## config.mk

```make
export PLATFORM = asap7
export DESIGN_NAME = gcd_dispatch_flat
export DESIGN_NICKNAME = d
export VERILOG_FILES = /design/src/rtl/gcd_dispatch_pkg.sv /design/src/rtl/gcd_dispatch_if.sv /design/src/rtl/gcd_dispatch_fifo.sv /design/src/rtl/gcd_dispatch.sv /design/src/flat_wrapper.sv
export SDC_FILE = /design/constraint.sdc
export NUM_CORES = 1
export LEC_CHECK = 0
export ABC_AREA = 1
export BUFFER_PORTS_ARGS = -buffer_cell BUFx2_ASAP7_75t_R
export CAP_MARGIN = 20
export CORE_UTILIZATION = 25
export CORNER = BC
export CTS_CLUSTER_SIZE = 12
export DETAILED_ROUTE_END_ITERATION = 10
export GPL_TIMING_DRIVEN = 0
export PLACE_DENSITY = 0.43
export SLEW_MARGIN = 0
export SYNTH_ARGS = -nofsm -noshare
export SYNTH_HDL_FRONTEND = slang
export SYNTH_SLANG_ARGS = --single-unit
```

## constraint.sdc

```tcl
# times in ps, capacitances in fF
create_clock -name clk -period 240 [get_ports clk]
set_input_delay 36 -clock clk [delete_from_list [all_inputs] [get_ports clk]]
set_output_delay 36 -clock clk [all_outputs]
set_load 1 [all_outputs]
```

## src/rtl/gcd_dispatch_pkg.sv

```systemverilog
// ============================================================
// gcd_pkg : shared types and helpers for the GCD dispatcher
// Rev 1.0
// ============================================================
`default_nettype none

package gcd_pkg;

  localparam int c_W_DEFAULT = 8;

  typedef enum logic [1:0] {
    ST_IDLE   = 2'd0,
    ST_ISSUE  = 2'd1,
    ST_WAIT   = 2'd2,
    ST_RESULT = 2'd3
  } state_t;

  // Bits needed to hold values 0..value-1; used with +1 for counters.
  function automatic int clog2(input int value);
    int r;
    r = 0;
    for (int i = 0; i < 31; i++) begin
      if ((1 << i) < value) r = i + 1;
    end
    return r;
  endfunction

endpackage

`default_nettype wire

```

## src/rtl/gcd_dispatch_if.sv

```systemverilog
// ============================================================
// gcd_dispatch_if : operand stream, result stream and GCD link
// Rev 1.0
// ============================================================
`default_nettype none

interface gcd_dispatch_if #(
  parameter int W     = 8,
  parameter int DEPTH = 4,
  parameter int TAG_W = 4
);
  import gcd_pkg::*;

  localparam int c_CNT_W = clog2(DEPTH + 1);

  logic             in_valid;
  logic             in_ready;
  logic [W-1:0]     in_a;
  logic [W-1:0]     in_b;
  logic             out_valid;
  logic             out_ready;
  logic [W-1:0]     out_y;
  logic             out_error;
  logic             out_timeout;
  logic [TAG_W-1:0] out_tag;
  logic             gcd_start;
  logic [W-1:0]     gcd_a;
  logic [W-1:0]     gcd_b;
  logic [W-1:0]     gcd_y;
  logic             gcd_error;
  logic             gcd_done;
  logic             busy;
  logic [c_CNT_W-1:0] count;

  // Dispatcher side
  modport slave (
    input  in_valid, in_a, in_b, out_ready, gcd_y, gcd_error, gcd_done,
    output in_ready, out_valid, out_y, out_error, out_timeout, out_tag,
           gcd_start, gcd_a, gcd_b, busy, count
  );

  // Producer / consumer / GCD engine side
  modport master (
    output in_valid, in_a, in_b, out_ready, gcd_y, gcd_error, gcd_done,
    input  in_ready, out_valid, out_y, out_error, out_timeout, out_tag,
           gcd_start, gcd_a, gcd_b, busy, count
  );

endinterface

`default_nettype wire

```

## src/rtl/gcd_dispatch_fifo.sv

```systemverilog
// ============================================================
// gcd_dispatch_fifo : synchronous show-ahead FIFO for job entries
// Rev 1.0
// ============================================================
`default_nettype none

module gcd_dispatch_fifo
  import gcd_pkg::*;
#(
  parameter int DEPTH  = 4,
  parameter int DATA_W = 20
) (
  input  wire logic                          clk,
  input  wire logic                          rst,
  input  wire logic                          i_push,
  input  wire logic                          i_pop,
  input  wire logic [DATA_W-1:0]             i_data,
  output logic      [DATA_W-1:0]             o_data,
  output logic      [clog2(DEPTH+1)-1:0]     o_count,
  output logic                               o_full,
  output logic                               o_empty
);

  localparam int c_PTR_W = clog2(DEPTH);
  localparam int c_CNT_W = clog2(DEPTH + 1);

  logic [DATA_W-1:0]  r_mem [DEPTH];
  logic [c_PTR_W-1:0] r_wr_ptr;
  logic [c_PTR_W-1:0] r_rd_ptr;
  logic [c_CNT_W-1:0] r_count;
  logic               w_push;
  logic               w_pop;

  assign o_full  = (r_count == c_CNT_W'(DEPTH));
  assign o_empty = (r_count == '0);
  assign o_count = r_count;
  assign o_data  = r_mem[r_rd_ptr];

  // Full refuses a push even when a pop frees a slot in the same cycle.
  assign w_push = i_push & ~o_full;
  assign w_pop  = i_pop & ~o_empty;

  always_ff @(posedge clk) begin
    if (rst) begin
      r_wr_ptr <= '0;
      r_rd_ptr <= '0;
      r_count  <= '0;
    end else begin
      if (w_push) r_wr_ptr <= r_wr_ptr + c_PTR_W'(1);
      if (w_pop)  r_rd_ptr <= r_rd_ptr + c_PTR_W'(1);
      case ({w_push, w_pop})
        2'b10:   r_count <= r_count + c_CNT_W'(1);
        2'b01:   r_count <= r_count - c_CNT_W'(1);
        default: r_count <= r_count;
      endcase
    end
  end

  always_ff @(posedge clk) begin
    if (w_push) r_mem[r_wr_ptr] <= i_data;
  end

endmodule

`default_nettype wire

```

## src/rtl/gcd_dispatch.sv

```systemverilog
// ============================================================
// gcd_dispatch : buffers operand pairs and issues them to the GCD
// Rev 1.0
// ============================================================
`default_nettype none

module gcd_dispatch
  import gcd_pkg::*;
#(
  parameter int W       = c_W_DEFAULT,
  parameter int DEPTH   = 4,
  parameter int TAG_W   = 4,
  parameter int TIMEOUT = 255
) (
  input  wire logic       clk,
  input  wire logic       rst,
  gcd_dispatch_if.slave   bus
);

  localparam int c_CNT_W   = clog2(DEPTH + 1);
  localparam int c_TO_W    = clog2(TIMEOUT + 1);
  localparam int c_ENTRY_W = 2 * W + TAG_W;

  state_t             r_state;
  state_t             w_state_next;
  logic [TAG_W-1:0]   r_tag;
  logic [TAG_W-1:0]   r_job_tag;
  logic [W-1:0]       r_gcd_a;
  logic [W-1:0]       r_gcd_b;
  logic [W-1:0]       r_out_y;
  logic               r_out_error;
  logic               r_out_timeout;
  logic               r_done_q;
  logic [c_TO_W-1:0]  r_to_cnt;
  logic [c_TO_W-1:0]  w_to_cnt_next;
  logic               w_push;
  logic               w_pop;
  logic               w_full;
  logic               w_empty;
  logic               w_done_edge;
  logic               w_timeout_hit;
  logic               w_cap_done;
  logic               w_cap_timeout;
  logic [c_ENTRY_W-1:0] w_fifo_wdata;
  logic [c_ENTRY_W-1:0] w_fifo_rdata;
  logic [c_CNT_W-1:0] w_count;

  assign w_push       = bus.in_valid & ~w_full;
  assign w_fifo_wdata = {r_tag, bus.in_a, bus.in_b};

  gcd_dispatch_fifo #(
    .DEPTH  (DEPTH),
    .DATA_W (c_ENTRY_W)
  ) u_fifo (
    .clk     (clk),
    .rst     (rst),
    .i_push  (w_push),
    .i_pop   (w_pop),
    .i_data  (w_fifo_wdata),
    .o_data  (w_fifo_rdata),
    .o_count (w_count),
    .o_full  (w_full),
    .o_empty (w_empty)
  );

  // A DONE level held over from a previous job yields no edge here.
  assign w_done_edge   = bus.gcd_done & ~r_done_q;
  assign w_to_cnt_next = (r_to_cnt == c_TO_W'(TIMEOUT)) ? r_to_cnt
                                                        : r_to_cnt + c_TO_W'(1);
  assign w_timeout_hit = (w_to_cnt_next == c_TO_W'(TIMEOUT));

  always_comb begin
    w_state_next  = r_state;
    w_pop         = 1'b0;
    w_cap_done    = 1'b0;
    w_cap_timeout = 1'b0;
    case (r_state)
      ST_IDLE: begin
        if (!w_empty) begin
          w_pop        = 1'b1;
          w_state_next = ST_ISSUE;
        end
      end
      ST_ISSUE: w_state_next = ST_WAIT;
      ST_WAIT: begin
        if (w_done_edge) begin
          w_cap_done   = 1'b1;
          w_state_next = ST_RESULT;
        end else if (w_timeout_hit) begin
          w_cap_timeout = 1'b1;
          w_state_next  = ST_RESULT;
        end
      end
      ST_RESULT: begin
        if (bus.out_ready) w_state_next = ST_IDLE;
      end
      default: w_state_next = ST_IDLE;
    endcase
  end

  always_ff @(posedge clk) begin
    if (rst) begin
      r_state       <= ST_IDLE;
      r_tag         <= '0;
      r_job_tag     <= '0;
      r_gcd_a       <= '0;
      r_gcd_b       <= '0;
      r_out_y       <= '0;
      r_out_error   <= 1'b0;
      r_out_timeout <= 1'b0;
      r_done_q      <= 1'b0;
      r_to_cnt      <= '0;
    end else begin
      r_state  <= w_state_next;
      r_done_q <= bus.gcd_done;
      if (w_push) r_tag <= r_tag + TAG_W'(1);
      if (w_pop) {r_job_tag, r_gcd_a, r_gcd_b} <= w_fifo_rdata;
      if (r_state == ST_ISSUE)     r_to_cnt <= '0;
      else if (r_state == ST_WAIT) r_to_cnt <= w_to_cnt_next;
      if (w_cap_done) begin
        r_out_y       <= bus.gcd_y;
        r_out_error   <= bus.gcd_error;
        r_out_timeout <= 1'b0;
      end else if (w_cap_timeout) begin
        r_out_y       <= '0;
        r_out_error   <= 1'b0;
        r_out_timeout <= 1'b1;
      end
    end
  end

  assign bus.in_ready    = ~w_full;
  assign bus.out_valid   = (r_state == ST_RESULT);
  assign bus.out_y       = r_out_y;
  assign bus.out_error   = r_out_error;
  assign bus.out_timeout = r_out_timeout;
  assign bus.out_tag     = r_job_tag;
  assign bus.gcd_start   = (r_state == ST_ISSUE);
  assign bus.gcd_a       = r_gcd_a;
  assign bus.gcd_b       = r_gcd_b;
  assign bus.busy        = (r_state != ST_IDLE);
  assign bus.count       = w_count;

endmodule

`default_nettype wire

```

## src/flat_wrapper.sv

```systemverilog
// flat-port wrapper written by rule: the top's interface ports become plain ports
module gcd_dispatch_flat import gcd_pkg::*;
#(
  parameter int W       = c_W_DEFAULT,
  parameter int DEPTH   = 4,
  parameter int TAG_W   = 4,
  parameter int TIMEOUT = 255
)
  (clk, rst, bus_in_valid, bus_in_a, bus_in_b, bus_out_ready, bus_gcd_y, bus_gcd_error, bus_gcd_done, bus_in_ready, bus_out_valid, bus_out_y, bus_out_error, bus_out_timeout, bus_out_tag, bus_gcd_start, bus_gcd_a, bus_gcd_b, bus_busy, bus_count);
  gcd_dispatch_if #(.W(W), .DEPTH(DEPTH), .TAG_W(TAG_W)) bus_i ();
  input  wire logic clk;
  input  wire logic rst;
  input wire logic [$bits(bus_i.in_valid)-1:0] bus_in_valid;
  input wire logic [$bits(bus_i.in_a)-1:0] bus_in_a;
  input wire logic [$bits(bus_i.in_b)-1:0] bus_in_b;
  input wire logic [$bits(bus_i.out_ready)-1:0] bus_out_ready;
  input wire logic [$bits(bus_i.gcd_y)-1:0] bus_gcd_y;
  input wire logic [$bits(bus_i.gcd_error)-1:0] bus_gcd_error;
  input wire logic [$bits(bus_i.gcd_done)-1:0] bus_gcd_done;
  output wire logic [$bits(bus_i.in_ready)-1:0] bus_in_ready;
  output wire logic [$bits(bus_i.out_valid)-1:0] bus_out_valid;
  output wire logic [$bits(bus_i.out_y)-1:0] bus_out_y;
  output wire logic [$bits(bus_i.out_error)-1:0] bus_out_error;
  output wire logic [$bits(bus_i.out_timeout)-1:0] bus_out_timeout;
  output wire logic [$bits(bus_i.out_tag)-1:0] bus_out_tag;
  output wire logic [$bits(bus_i.gcd_start)-1:0] bus_gcd_start;
  output wire logic [$bits(bus_i.gcd_a)-1:0] bus_gcd_a;
  output wire logic [$bits(bus_i.gcd_b)-1:0] bus_gcd_b;
  output wire logic [$bits(bus_i.busy)-1:0] bus_busy;
  output wire logic [$bits(bus_i.count)-1:0] bus_count;
  assign bus_i.in_valid = bus_in_valid;
  assign bus_i.in_a = bus_in_a;
  assign bus_i.in_b = bus_in_b;
  assign bus_i.out_ready = bus_out_ready;
  assign bus_i.gcd_y = bus_gcd_y;
  assign bus_i.gcd_error = bus_gcd_error;
  assign bus_i.gcd_done = bus_gcd_done;
  assign bus_in_ready = bus_i.in_ready;
  assign bus_out_valid = bus_i.out_valid;
  assign bus_out_y = bus_i.out_y;
  assign bus_out_error = bus_i.out_error;
  assign bus_out_timeout = bus_i.out_timeout;
  assign bus_out_tag = bus_i.out_tag;
  assign bus_gcd_start = bus_i.gcd_start;
  assign bus_gcd_a = bus_i.gcd_a;
  assign bus_gcd_b = bus_i.gcd_b;
  assign bus_busy = bus_i.busy;
  assign bus_count = bus_i.count;
  gcd_dispatch #(.W(W), .DEPTH(DEPTH), .TAG_W(TAG_W), .TIMEOUT(TIMEOUT)) u_core (.clk(clk), .rst(rst), .bus(bus_i));
endmodule
```

# == Yosys cells after proc, flatten, opt, wreduce, memory -nomap -nowiden ==
# Memories as Yosys holds them, arrays and structs flattened. A register that Yosys moved wholly into a read port is not among the register bits.
# Cells that the tools add are included.
# word_totals
reg_bits,32
ram_bits,80
output_inout_bits,37
wordCells,63
memories,1
# memory_table
memory,words,word_bits,rd,rd_clocked_by_memory_dff,wr,line_no,rtl
u_core.u_fifo.r_mem,4,20,1,1,1,gcd_dispatch_fifo.sv:27,logic [DATA_W-1:0] r_mem [DEPTH];
# classes
addsub,6
eq_ne,11
n_mux,20
bitwise,7
reduce_logical,8
# op_table
operator,n
$mux W8,3
$eq A8 B8 Y1 const B,2
$mux W1,11
$add A8 B1 Y8 const B,1
$mux W2,4
$pmux W2 S4,1
$eq A2 B2 Y1 const B,3
$pmux W3 S2,1
$reduce_bool A2 Y1,3
$add A2 B1 Y2 const B,2
$add A4 B1 Y4 const B,1
$and A1 B1 Y1,4
$eq A2 B1 Y1 const B,2
$ne A2 B2 Y1 const B,2
$reduce_or A2 Y1,2
$add A3 B1 Y3 const B,1
$eq A3 B3 Y1 const B,1
$logic_not A3 Y1,1
$ne A3 B1 Y1 const B,1
$not A1 Y1,3
$reduce_and A3 Y1,1
$sub A3 B1 Y3 const B,1
$logic_not A2 Y1,1

# == Depth between registers and ports, before layout ==
# Gate-level depths: netlist of run 1.
# depth
word_depth,8
depth_mapped,10

# == Hierarchy ==
# A second synthesis of run 1 with hierarchy kept.
# hier_totals
cells_unflattened,680
hier_area_um2,88.603
# modules_own_cells
mod,instances,cells_per_inst,area_each_um2,seq_area_each_um2
gcd_dispatch_fifo,1,428,57.095,25.952
gcd_dispatch,1,252,31.507,13.122

# == Worst setup path before layout of run 1 ==
# OpenSTA, ideal clock, no wires.
# synth_timing
path_type,reg-to-reg
from,register u_core.r_to_cnt[1]
to,register u_core.r_state[0]
setup_ps,15.2
arrival_ps,181.6
required_ps,224.8
path_slack_ps,43.2
stages_incl_launch_ff,10
cell_sequence,DFFHQNx1 -> NOR2x2 -> NAND2x2 -> XOR2x2 -> OAI21x1 -> NOR2x2 -> NAND2x1 -> AOI21x1 -> AND2x2 -> NOR2x1
# synth_between
elab_chain_cells,5
elab_cells_between_ends,6
cone_classes,add/sub: 1; eq/ne: 3; mux: 1; reduce/logical: 1
# synth_rtl
item,line_no,rtl
from (decl),gcd_dispatch.sv:34,logic [c_TO_W-1:0] r_to_cnt;
from (signal assigned),gcd_dispatch.sv:119,else if (r_state == ST_WAIT) r_to_cnt <= w_to_cnt_next;
$add A8 B1 Y8 or $eq A8 B8 Y1 (tied branches),"gcd_dispatch.sv:69, gcd_dispatch.sv:68",
$mux W8 (*),gcd_dispatch.sv:68,assign w_to_cnt_next = (r_to_cnt == c_TO_W'(TIMEOUT)) ? r_to_cnt
$eq A8 B8 Y1 (*),gcd_dispatch.sv:70,assign w_timeout_hit = (w_to_cnt_next == c_TO_W'(TIMEOUT));
$ne A3 B1 Y1 (no source line) (*),--,
$reduce_and A3 Y1 (no source line) (*),--,
to (signal assigned),gcd_dispatch.sv:114,r_state <= w_state_next;
to (decl),gcd_dispatch.sv:24,state_t r_state;
# Every way passes the cells marked *; elsewhere a longest branch is shown, timed or not.
# A chain may end at the register's enable or synchronous reset.

# == Worst setup path after layout of run 1 ==
# layout_timing
from,register u_core.r_state[0]
to,"register u_core.r_out_y[2], in the netlist u_core.bus.out_y[2]"
# layout_between
elab_chain_cells,3
elab_cells_between_ends,5
cone_classes,eq/ne: 1; mux: 3; reduce/logical: 1
# layout_rtl
item,line_no,rtl
$eq A2 B2 Y1 (*),gcd_dispatch.sv:77,case (r_state)
$mux W1,gcd_dispatch.sv:77,
$mux W8 or $reduce_bool A2 Y1 (tied branches),--,
to (signal assigned),gcd_dispatch.sv:121,r_out_y <= bus.gcd_y;
to (decl),gcd_dispatch.sv:30,logic [W-1:0] r_out_y;
# Marked as above.

==> impl_results.md, run 1 <==
- Outcome: finished clean
- Number of global-route vias before repair: 5671
- GRT overflow: 0
- Setup repair after global routing missed its margin: false
- Commonest cells in the netlist: 132 x DFFHQNx1, 118 x AO21x1, 78 x OA21x2
- Non-Filler Instances: 963
- Clk sinks: 132
- FF+latch count, synth: 132
- HPWL after detailed placement: 1.43 mm
- Tightest Pin Transition: 85.8 ps
- Slew Viols, Final: 0
- Highest Clock Rate: 4620 MHz
- Initial DRC count: 68
- Placer congestion estimate: 0.536
- Slew HR: 0.732
- Core Area: 341 um^2
- Global-route wire length before repair: 3.21 mm
- I/O Pins: 67
- Most numerous cell in the Yosys netlist: DFFHQNx1
- Clock tree buffer depth: 2
- Critical Path AT: 266 ps
- ANT nets after route: 0
- Post-Syn Instances: 673
- Dpl cells: 875
- CTS tree: built
- Drt wl/cell: 2.23 um
- Root Buffer: BUFx4
- Lkg Pwr: 64.5 nW
- Skew final: 5.04 ps
- Syn nets: 703
- Most used flip-flop cell after synthesis: DFFHQNx1
- Die area: 426 um^2
- FFs w/ async S/R, synth: 0
- Endpoints failing hold: 0
- Slowest stage delay, CP: 49 ps
- Die H: 20.6 um
- Die Width: 20.6 um
- # Max-Cap Violations: 0
- Synth area leaders: DFFHQNx1 44%, AO21x1 12%, OA21x2 9.2%
- Library cells used by synthesis: 29
- Mapped cell area: 86.9 um^2
- Avg Cell Area, Syn: 0.129 um^2
- Pwr Density: 37000 nW/um^2
- Ys Warns: 1
- Sequential-to-total area share from yosys stat: 0.443
- Clk Latency, worst-skew pair: 65 ps
- Period utilization: 0.902
- # nets final: 844
- Worst endpoint required time: 289 ps
- Crit path max fanout: 10
- Area share of the largest cell type after synthesis: 0.443
- Proportion of layout cells with a drive suffix above 1: 0.377
- Area leader, netlist: DFFHQNx1
- Worst-path clk slew: 14 ps
- Drt drc: 0
- Inserted Clock Buffers: 17
- Finish-stage setup viols: 0
- GRT Overall Usage: 0.0616
- Pre-antenna DRT Iters: 4
- Initial core utilization: 0.255
- Worst Setup Start Kind: register
- Setup TNS: 0 ps
- Most used cell, CP: INVx1
- DR vias: 6113
- Area Overhead vs Synth: 22.4%
- Post-Route WL: 2.14 mm
- Critical Path, Cell by Cell: INVx2 -> NOR2x2 -> INVx1 -> AO21x1 -> INVx1 -> NAND3x2 -> NAND3x1 -> AOI21x1
- Port Buf Inserts: 66
- Crit. End Element: register
- Drt via density: 6.35
- Fin crit period: 216 ps
- Peak VDD IR: 7.77 mV
- # rows: 68
- Crit-path slowest cell: DFFHQNx1
- N_diodes: 0
- Pin count of the biggest net entering global routing: 17
- Hold/Removal Path Class: in2reg
- Final hold slack: 2.24 ps
- H-tree levels: 4
- CP Class: reg2reg
==> sequential cells by signal (all words and copies together) (netlist names), 3 cells and up <==
| register | flops |
|---|---|
| u_core.bus.out_tag | 4 |
| u_core.bus.gcd_b | 8 |
| u_core.bus.out_y | 8 |
| u_core.bus.gcd_a | 8 |
| u_core.r_tag | 4 |
| u_core.r_to_cnt | 8 |
| u_core.u_fifo.r_mem | 80 |
| u_core.u_fifo.o_count | 3 |
==> power breakdown <==
part	switching, mW	total, mW	leakage, nW	internal (mW)
Clock	0.420	0.997	5.39	0.577
Combinational	0.717	1.48	38.7	0.759
Sequential	0.168	1.47	20.4	1.30
==> through the flow <==
step / setup slack (ps) / area (um^2) / util / total power, mW
2_1_floorplan: 43.2 / 86.9 / - / 2.67
3_3_place_gp: 26.0 / 95.7 / 0.280 / 2.97
3_5_place_dp: 27.3 / 95.7 / 0.280 / 2.96
4_1_cts: 22.9 / 106 / 0.309 / 3.97
5_1_grt: 12.3 / 106 / 0.312 / 4.07
6_report: 23.6 / 106 / 0.312 / 3.94
==> layer usage <==
| layer | vias to the layer above | track usage | wire (um) |
|---|---|---|---|
| M1 | 2485 | - | - |
| M2 | 3393 | 0.148 | 990 |
| M3 | 189 | 0.121 | 1020 |
| M4 | 46 | 0.0180 | 94 |
| M5 | 0 | 0.0130 | 38 |
| M6 | 0 | 0 | 0 |
| M7 | - | 0 | 0 |
==> path summary, 6_finish.rpt <==
| path | startpoint | endpoint | slack [ps] | cells after the start |
|---|---|---|---|---|
| setup / recovery | u_core.r_state[0]$_SDFFE_PP0P_ | u_core.bus.out_y[2]$_SDFFE_PP0P_ | 24 | 8 |
| hold / removal | bus_in_b[6] | u_core.u_fifo.r_mem[2][6]$_DFFE_PP_ | 2 | 3 |
| setup reg to reg | u_core.r_state[0]$_SDFFE_PP0P_ | u_core.bus.out_y[2]$_SDFFE_PP0P_ | 24 | 8 |
| hold reg to reg | u_core.bus.out_timeout$_SDFFE_PP0P_ | u_core.bus.out_timeout$_SDFFE_PP0P_ | 43 | 1 |
==> timing repair <==
action,CTS,global route
hold buffers,45,11
endpoints found under the hold margin,73,12
setup buffers,0,0
resized for setup,0,0
==> placed cells by master, fill, tap and decap left out, types with 2 or more instances in the layout <==
| cell type | synthesis | final |
|---|---|---|
| CKINVDCx5p33 | 0 | 3 |
| INVx1 | 68 | 68 |
| BUFx10 | 0 | 16 |
| INVx2 | 3 | 3 |
| DFFHQNx1 | 132 | 132 |
| OA21x2 | 78 | 78 |
| AND2x2 | 12 | 12 |
| NAND2x2 | 4 | 4 |
| NAND2x1 | 73 | 73 |
| AND3x1 | 10 | 10 |
| BUFx24 | 0 | 2 |
| XOR2x2 | 3 | 3 |
| NAND3x1 | 11 | 11 |
| BUFx2 | 29 | 152 |
| OR4x1 | 4 | 4 |
| AO21x1 | 118 | 118 |
| OA211x2 | 9 | 9 |
| BUFx6f | 2 | 2 |
| INVx5 | 0 | 4 |
| OAI21x1 | 5 | 5 |
| BUFx3 | 7 | 7 |
| NOR2x2 | 7 | 7 |
| AOI21x1 | 20 | 20 |
| NOR2x1 | 69 | 69 |
==> worst max-delay path: cells and delay by family, from the launching register on <==
| family | cells | cell delay (ps) |
|---|---|---|
| and+or+nand+nor | 3 | 68 |
| AOI/OAI and AO/OA | 2 | 25 |
| DFF | 1 | 49 |
| buffers and inverters | 3 | 52 |
==> final cells by class <==
cell class | instances | area, um^2
inverters | 71 | 3.15
clock buffers | 21 | 4.55
fillers | 1658 | 235
clock inverters | 11 | 2.06
plain buffers | 38 | 3.02
multi-input cells | 432 | 42.2
repair buffers | 122 | 8.89
well taps | 136 | 3.97
flip-flops and latches | 132 | 38.5
==> logic make-up after synthesis <==
| group | count (synthesis) | synth area share |
|---|---|---|
| compound gates | 234 | 0.263 |
| xor+xnor | 3 | 0.00554 |
| buf+inv | 109 | 0.0710 |
| flops | 132 | 0.443 |
| simple gates | 195 | 0.217 |
Note: power is estimated with default switching activity, not from simulation.
==> run 2: changes to the inputs <==
CELL_PAD_IN_SITES_DETAIL_PLACEMENT = 1   (was unset)
CELL_PAD_IN_SITES_GLOBAL_PLACEMENT = 2   (was unset)
PLACE_DENSITY = 0.57   (was 0.43)
==> run 2 against run 1 <==
Net effect:
- largest power group unchanged
- cell area decreased by 1.7%
- maximum frequency increased by 1.1%
- sequential cell count unchanged
- clock-buffer cell count decreased by 2
- sequential power about the same
- sequential share of layout area increased by 0.62 points
- core utilization decreased by 0.53 points
- routed wire length increased by 5.0%
- first-iteration DRC count increased by 12%
- clock skew decreased by 1.6 ps
- die area unchanged
- worst hold slack improved by 0.074 ps
==> impl_results.md, run 2 (synthesis gave the netlist of run 1 again) <==
- Fin crit period: 214 ps (-2.28 ps)
- GRT overflow: 0 (unchanged)
- GRT Overall Usage: 0.0650 (+0.00337)
- Setup TNS: 0 ps (unchanged)
- Placer congestion estimate: 0.522 (-2.7%)
- Routed length on M3: 1.07 mm (+4.9%)
- Proportion of layout cells with a drive suffix above 1: 0.370 (-0.00685)
- Post-Route WL: 2.25 mm (+5.0%)
- Clk sinks: 132 (unchanged)
- ANT nets after route: 0 (unchanged)
- Die Width: 20.6 um (unchanged)
- Most used cell, CP: INVx1
- Highest Clock Rate: 4670 MHz (+1.1%)
- M2 WL: 1.02 mm (+3.2%)
- Most frequent cells in the layout: 143 x BUFx2, 132 x DFFHQNx1, 118 x AO21x1
- N_diodes: 0 (unchanged)
- Crit-path leading delay family: simple AND/OR/NAND/NOR gates
- Global-route wire length before repair: 3.39 mm (+5.5%)
- Core Area: 341 um^2 (unchanged)
- Endpoints failing hold: 0 (unchanged)
- Tightest Pin Transition: 85.0 ps (-0.714 ps)
- Initial DRC count: 76 (+12%)
- # rows: 68 (unchanged)
- Clk Latency, worst-skew pair: 64 ps (about the same)
- Final setup margin: 25.9 ps (+2.28 ps)
- Drt wl/cell: 2.36 um (+6.0%)
- Pre-CTS WS: 27.3 ps (-0.0560 ps)
- Fillers: 1847 (+11%)
- Crit-path slowest cell: DFFHQNx1
- Register area: 38.5 um^2 (unchanged)
- Number of global-route vias before repair: 5978 (+5.4%)
- Max reg flops: 80 (unchanged)
- Slowest stage delay, CP: 49 ps (about the same)
- CTS tree: built
- Crit. End Element: register
- Pin count of the biggest net entering global routing: 17 (unchanged)
- Drt drc: 0 (unchanged)
- Lkg Pwr: 63.5 nW (-1.5%)
- # Max-Cap Violations: 0 (unchanged)
- Die area: 426 um^2 (unchanged)
- Peak VDD IR: 5.95 mV (-23%)
- Drt via density: 6.41 (+1.0%)
- Final Util: 0.307 (-0.00526)
- I/O Pins: 67 (unchanged)
- Outcome: finished clean
- Inserted Clock Buffers: 17 (unchanged)
- Skew final: 3.43 ps (-1.61 ps)
- Worst Setup Start Kind: register
- Multi-input logic area: 42.2 um^2 (unchanged)
- Port Buf Inserts: 66 (unchanged)
- Slew HR: 0.734 (+0.00223)
- Initial core utilization: 0.255 (unchanged)
- Pwr Density: 36900 nW/um^2 (-0.37%)
- DR vias: 6119 (+0.098%)
- Critical Path, Cell by Cell: INVx2 -> NOR2x2 -> INVx1 -> AO21x1 -> INVx1 -> NAND3x2 -> NAND3x1 -> AOI21x1
- Die H: 20.6 um (unchanged)
- Slew Viols, Final: 0 (unchanged)
- Most common cell after layout, fill and taps aside: BUFx2
- Crit path max fanout: 10 (unchanged)
- # nets final: 836 (-0.95%)
- HPWL after detailed placement: 1.57 mm (+9.1%)
- Critical Path AT: 265 ps (about the same)
- CP Class: reg2reg
- Finish-stage setup viols: 0 (unchanged)
- Root Buffer: BUFx4
- Hold/Removal Path Class: in2reg
- Area Overhead vs Synth: 20.3%
- Top Layer Used: M5
- Worst path buffer plus inverter count: 3 (unchanged)
- Worst-path clk slew: 12 ps (-2 ps)
- DR WL M4: 116 um (+23%)
- Register bank with the most flops: u_core.u_fifo.r_mem
- Worst endpoint required time: 291 ps (about the same)
- Clock tree buffer depth: 2 (unchanged)
- Setup repair after global routing missed its margin: false
- H-tree levels: 4 (unchanged)
- Period utilization: 0.892 (-0.00950)
- CTS resizes: 0 (unchanged)
- Pre-antenna DRT Iters: 3 (-1)
## run 2: changes by cell type in the layout (fill, tap and decap cells not counted)
cell	delta
BUFx24	-1
INVx6	+3
BUFx2	-9
INVx8	-1
INVx3	+4
CKINVDCx5p33	-2
CKINVDCx6p67	-1
INVx5	-2
## run 2: path summary, 6_finish.rpt
check | slack, ps | cells past startpoint | end | from
min reg2reg | 45 | 1 | u_core.bus.out_timeout$_SDFFE_PP0P_ | u_core.bus.out_timeout$_SDFFE_PP0P_
max | 26 | 8 | u_core.bus.out_y[4]$_SDFFE_PP0P_ | u_core.r_state[0]$_SDFFE_PP0P_
max reg2reg | 26 | 8 | u_core.bus.out_y[4]$_SDFFE_PP0P_ | u_core.r_state[0]$_SDFFE_PP0P_
min | 2 | 4 | u_core.bus.out_y[4]$_SDFFE_PP0P_ | bus_gcd_y[4]
## run 2: what timing repair did
action,4_1_cts,5_1_grt
setup buffers,0,0
hold buffers,43,5
endpoints found under the hold margin,73,8
## run 2: layout make-up
| class | instances | share of cell area |
|---|---|---|
| Inverter | 71 | 0.0301 |
| Tap cell | 136 | 0.0379 |
| Clock buffer | 19 | 0.0386 |
| Buffer | 38 | 0.0289 |
| Clock inverter | 12 | 0.0130 |
| Sequential cell | 132 | 0.368 |
| Multi-Input combinational cell | 432 | 0.404 |
| Timing Repair Buffer | 114 | 0.0795 |
## run 2: layer usage
metal	global-route usage	vias up
M5	0.0147	0
M4	0.0185	39
M7	0	-
M6	0	0
M2	0.154	3409
M3	0.128	203
M1	-	2468
## run 2: worst min-delay path: cells and delay by family
kind            cells  cell delay (ps)
compound gates      1                8
buf+inv             2               23
simple gates        1                9
## run 2: where the power goes
part	internal, mW	leakage [nW]	switching (mW)	total (mW)
clock network	0.512	4.79	0.398	0.910
logic	0.757	38.3	0.721	1.48
registers	1.30	20.4	0.172	1.47
## run 2: per-stage QoR
step	power (mW)	std cells	hold slack, ps	cell area (um^2)
2_1_floorplan	2.67	673	38.2	86.9
3_3_place_gp	2.96	875	42.6	95.7
3_5_place_dp	2.98	875	43.2	95.7
4_1_cts	3.89	949	0.0336	104
5_1_grt	3.99	954	0.253	105
6_report	3.86	954	2.32	105
==> run 3: changes to the inputs <==
clock period = 220 ps   (was 240 ps; I/O delays follow)
==> run 3 against run 2 <==
Net effect:
- sequential cell count unchanged
- clock power increased by 9.0%
- die area unchanged
- worst hold slack about the same
- combinational power increased by 9%
- clock skew about the same
- global-route usage about the same
- worst setup slack got worse by 15 ps
- clock-buffer cell count unchanged
- maximum frequency increased by 2.3%
- highest routed layer unchanged
==> impl_results.md, run 3 (synthesis gave the netlist of run 1 again) <==
- Clock tree buffer depth: 2 (unchanged)
- Endpoints failing hold: 0 (unchanged)
- Most frequent cells in the layout: 147 x BUFx2, 131 x DFFHQNx1, 118 x AO21x1
- Clk Latency, worst-skew pair: 63 ps (about the same)
- Core Area: 341 um^2 (unchanged)
- Drt wl/cell: 2.34 um (-0.80%)
- N_diodes: 0 (unchanged)
- Lkg Pwr: 64.2 nW (+1.1%)
- Final setup margin: 10.7 ps (-15.1 ps)
- Worst path buffer plus inverter count: 1 (-2)
- Crit-path slowest cell: DFFHQNx1
- GRT overflow: 0 (unchanged)
- Pre-antenna DRT Iters: 3 (unchanged)
- Setup TNS: 0 ps (unchanged)
- # nets final: 842 (+0.72%)
- Highest Clock Rate: 4780 MHz (+2.3%)
- Skew final: 3.39 ps (-0.0441 ps)
- Port Buf Inserts: 66 (unchanged)
- Crit path max fanout: 8 (-2)
- Placer congestion estimate: 0.522 (unchanged)
- Proportion of layout cells with a drive suffix above 1: 0.376 (+0.00580)
- Inserted Clock Buffers: 17 (unchanged)
- Worst Setup Start Kind: register
- Clk sinks: 132 (unchanged)
- CTS tree: built
- Most common cell after layout, fill and taps aside: BUFx2
- Register bank with the most flops: u_core.u_fifo.r_mem
- Number of global-route vias before repair: 6020 (+0.70%)
- HPWL after detailed placement: 1.57 mm (unchanged)
- Post-Route WL: 2.25 mm (-0.18%)
- Pre-CTS WS: 7.26 ps (-20.0 ps)
- Setup repair after global routing missed its margin: false
- Die Width: 20.6 um (unchanged)
- Die H: 20.6 um (unchanged)
- Non-Filler Instances: 960 (+0.63%)
- Slew HR: 0.730 (-0.00459)
- GRT Overall Usage: 0.0649 (-0.0000812)
- Fin crit period: 209 ps (-4.89 ps)
- Root Buffer: BUFx4
- Die area: 426 um^2 (unchanged)
- Final hold slack: 2.32 ps (+0.00515 ps)
- DR vias: 6117 (-0.033%)
- CP Class: reg2reg
- Drt via density: 6.37 (-0.66%)
- Initial core utilization: 0.255 (unchanged)
- Initial DRC count: 69 (-9.2%)
- Crit-path leading delay family: simple AND/OR/NAND/NOR gates
- Worst endpoint required time: 271 ps (-20 ps)
- Finish-stage setup viols: 0 (unchanged)
- Max reg flops: 80 (unchanged)
- Global-route wire length before repair: 3.39 mm (about the same)
- Slowest stage delay, CP: 49 ps (about the same)
- Tightest Pin Transition: 86.5 ps (+1.47 ps)
- I/O Pins: 67 (unchanged)
- Worst-path clk slew: 12 ps (about the same)
- HP Start: bus_in_b[0]
- Pin count of the biggest net entering global routing: 17 (unchanged)
- Dpl cells: 875 (unchanged)
- Critical Path, Cell by Cell: NOR2x1 -> NAND2x1 -> NOR2x2 -> AOI21x1 -> NOR2x2 -> NAND3x2 -> BUFx6f -> NAND3x1 -> AOI21x1
- Drt drc: 0 (unchanged)
- Worst Setup SP: u_core.r_to_cnt[4]$_SDFFE_PP0P_
- Hold/Removal Path Class: in2reg
- Critical Path AT: 260 ps (-5 ps)
- Peak VDD IR: 6.49 mV (+9.0%)
- H-tree levels: 4 (unchanged)
- # Max-Cap Violations: 0 (unchanged)
- Period utilization: 0.951 (+0.0589)
- Outcome: finished clean
- Pwr Density: 40100 nW/um^2 (+8.6%)
- # rows: 68 (unchanged)
- ANT nets after route: 0 (unchanged)
- R2R Path Start: u_core.r_to_cnt[4]$_SDFFE_PP0P_
- Area Overhead vs Synth: 21.0%
- Slew Viols, Final: 0 (unchanged)
- Crit. End Element: register
[run 3: changes by cell type in the layout (fill, tap and decap cells not counted)]
cell,before,now
DFFHQNx2,0,1
DFFHQNx1,132,131
BUFx3,7,8
BUFx2,143,147
BUFx6f,2,3
[run 3: through the flow]
stage | area [um^2] | utilization | power, mW
5_1_grt | 105 | 0.308 | 4.36
3_3_place_gp | 95.7 | 0.280 | 3.23
3_5_place_dp | 95.7 | 0.280 | 3.25
4_1_cts | 105 | 0.307 | 4.25
2_1_floorplan | 86.9 | - | 2.92
6_report | 105 | 0.308 | 4.21
[run 3: worst reg2reg max path: cells and delay by family, from the launching register on]
kind	cells	stage delay [ps]
flops	1	49
simple gates	6	101
buf+inv	1	19
compound gates	2	29
[run 3: final timing paths]
path	depth (start not counted)	slack, ps	to
setup / recovery	9	11	u_core.bus.out_y[4]$_SDFFE_PP0P_
hold / removal	3	2	u_core.u_fifo.r_mem[2][0]$_DFFE_PP_
setup reg to reg	9	11	u_core.bus.out_y[4]$_SDFFE_PP0P_
hold reg to reg	2	44	u_core.u_fifo.r_mem[1][8]$_DFFE_PP_
[run 3: area by class of cell]
class | instances | area [um^2]
clock buffer | 19 | 4.04
tap | 136 | 3.97
clock inverter | 12 | 1.36
buffer | 38 | 3.02
multi-input combinational | 432 | 42.2
inverter | 71 | 3.15
timing repair buffer | 120 | 8.84
fill | 1852 | 236
sequential | 132 | 38.5
[run 3: repair_timing]
action | 4_1_cts | 5_1_grt
hold buffers | 52 | 0
setup endpoints to repair | 0 | 9
setup buffers | 0 | 2
hold endpoints to repair | 74 | 0
resized for setup | 0 | 1
[run 3: report_power, final]
part           switching [mW]  total [mW]  internal (mW)
Combinational           0.786        1.61          0.827
Clock                   0.434       0.992          0.558
Sequential              0.188        1.61           1.42
Total                    1.41        4.21           2.80
[run 3: per-layer routing]
layer  wire (um)  track usage  up-vias
M4           117       0.0183       36
M6             0            0        0
M1             -            -     2480
M2          1020        0.154     3397
M3          1070        0.128      204
M7             0            0        -
M5            38       0.0147        0
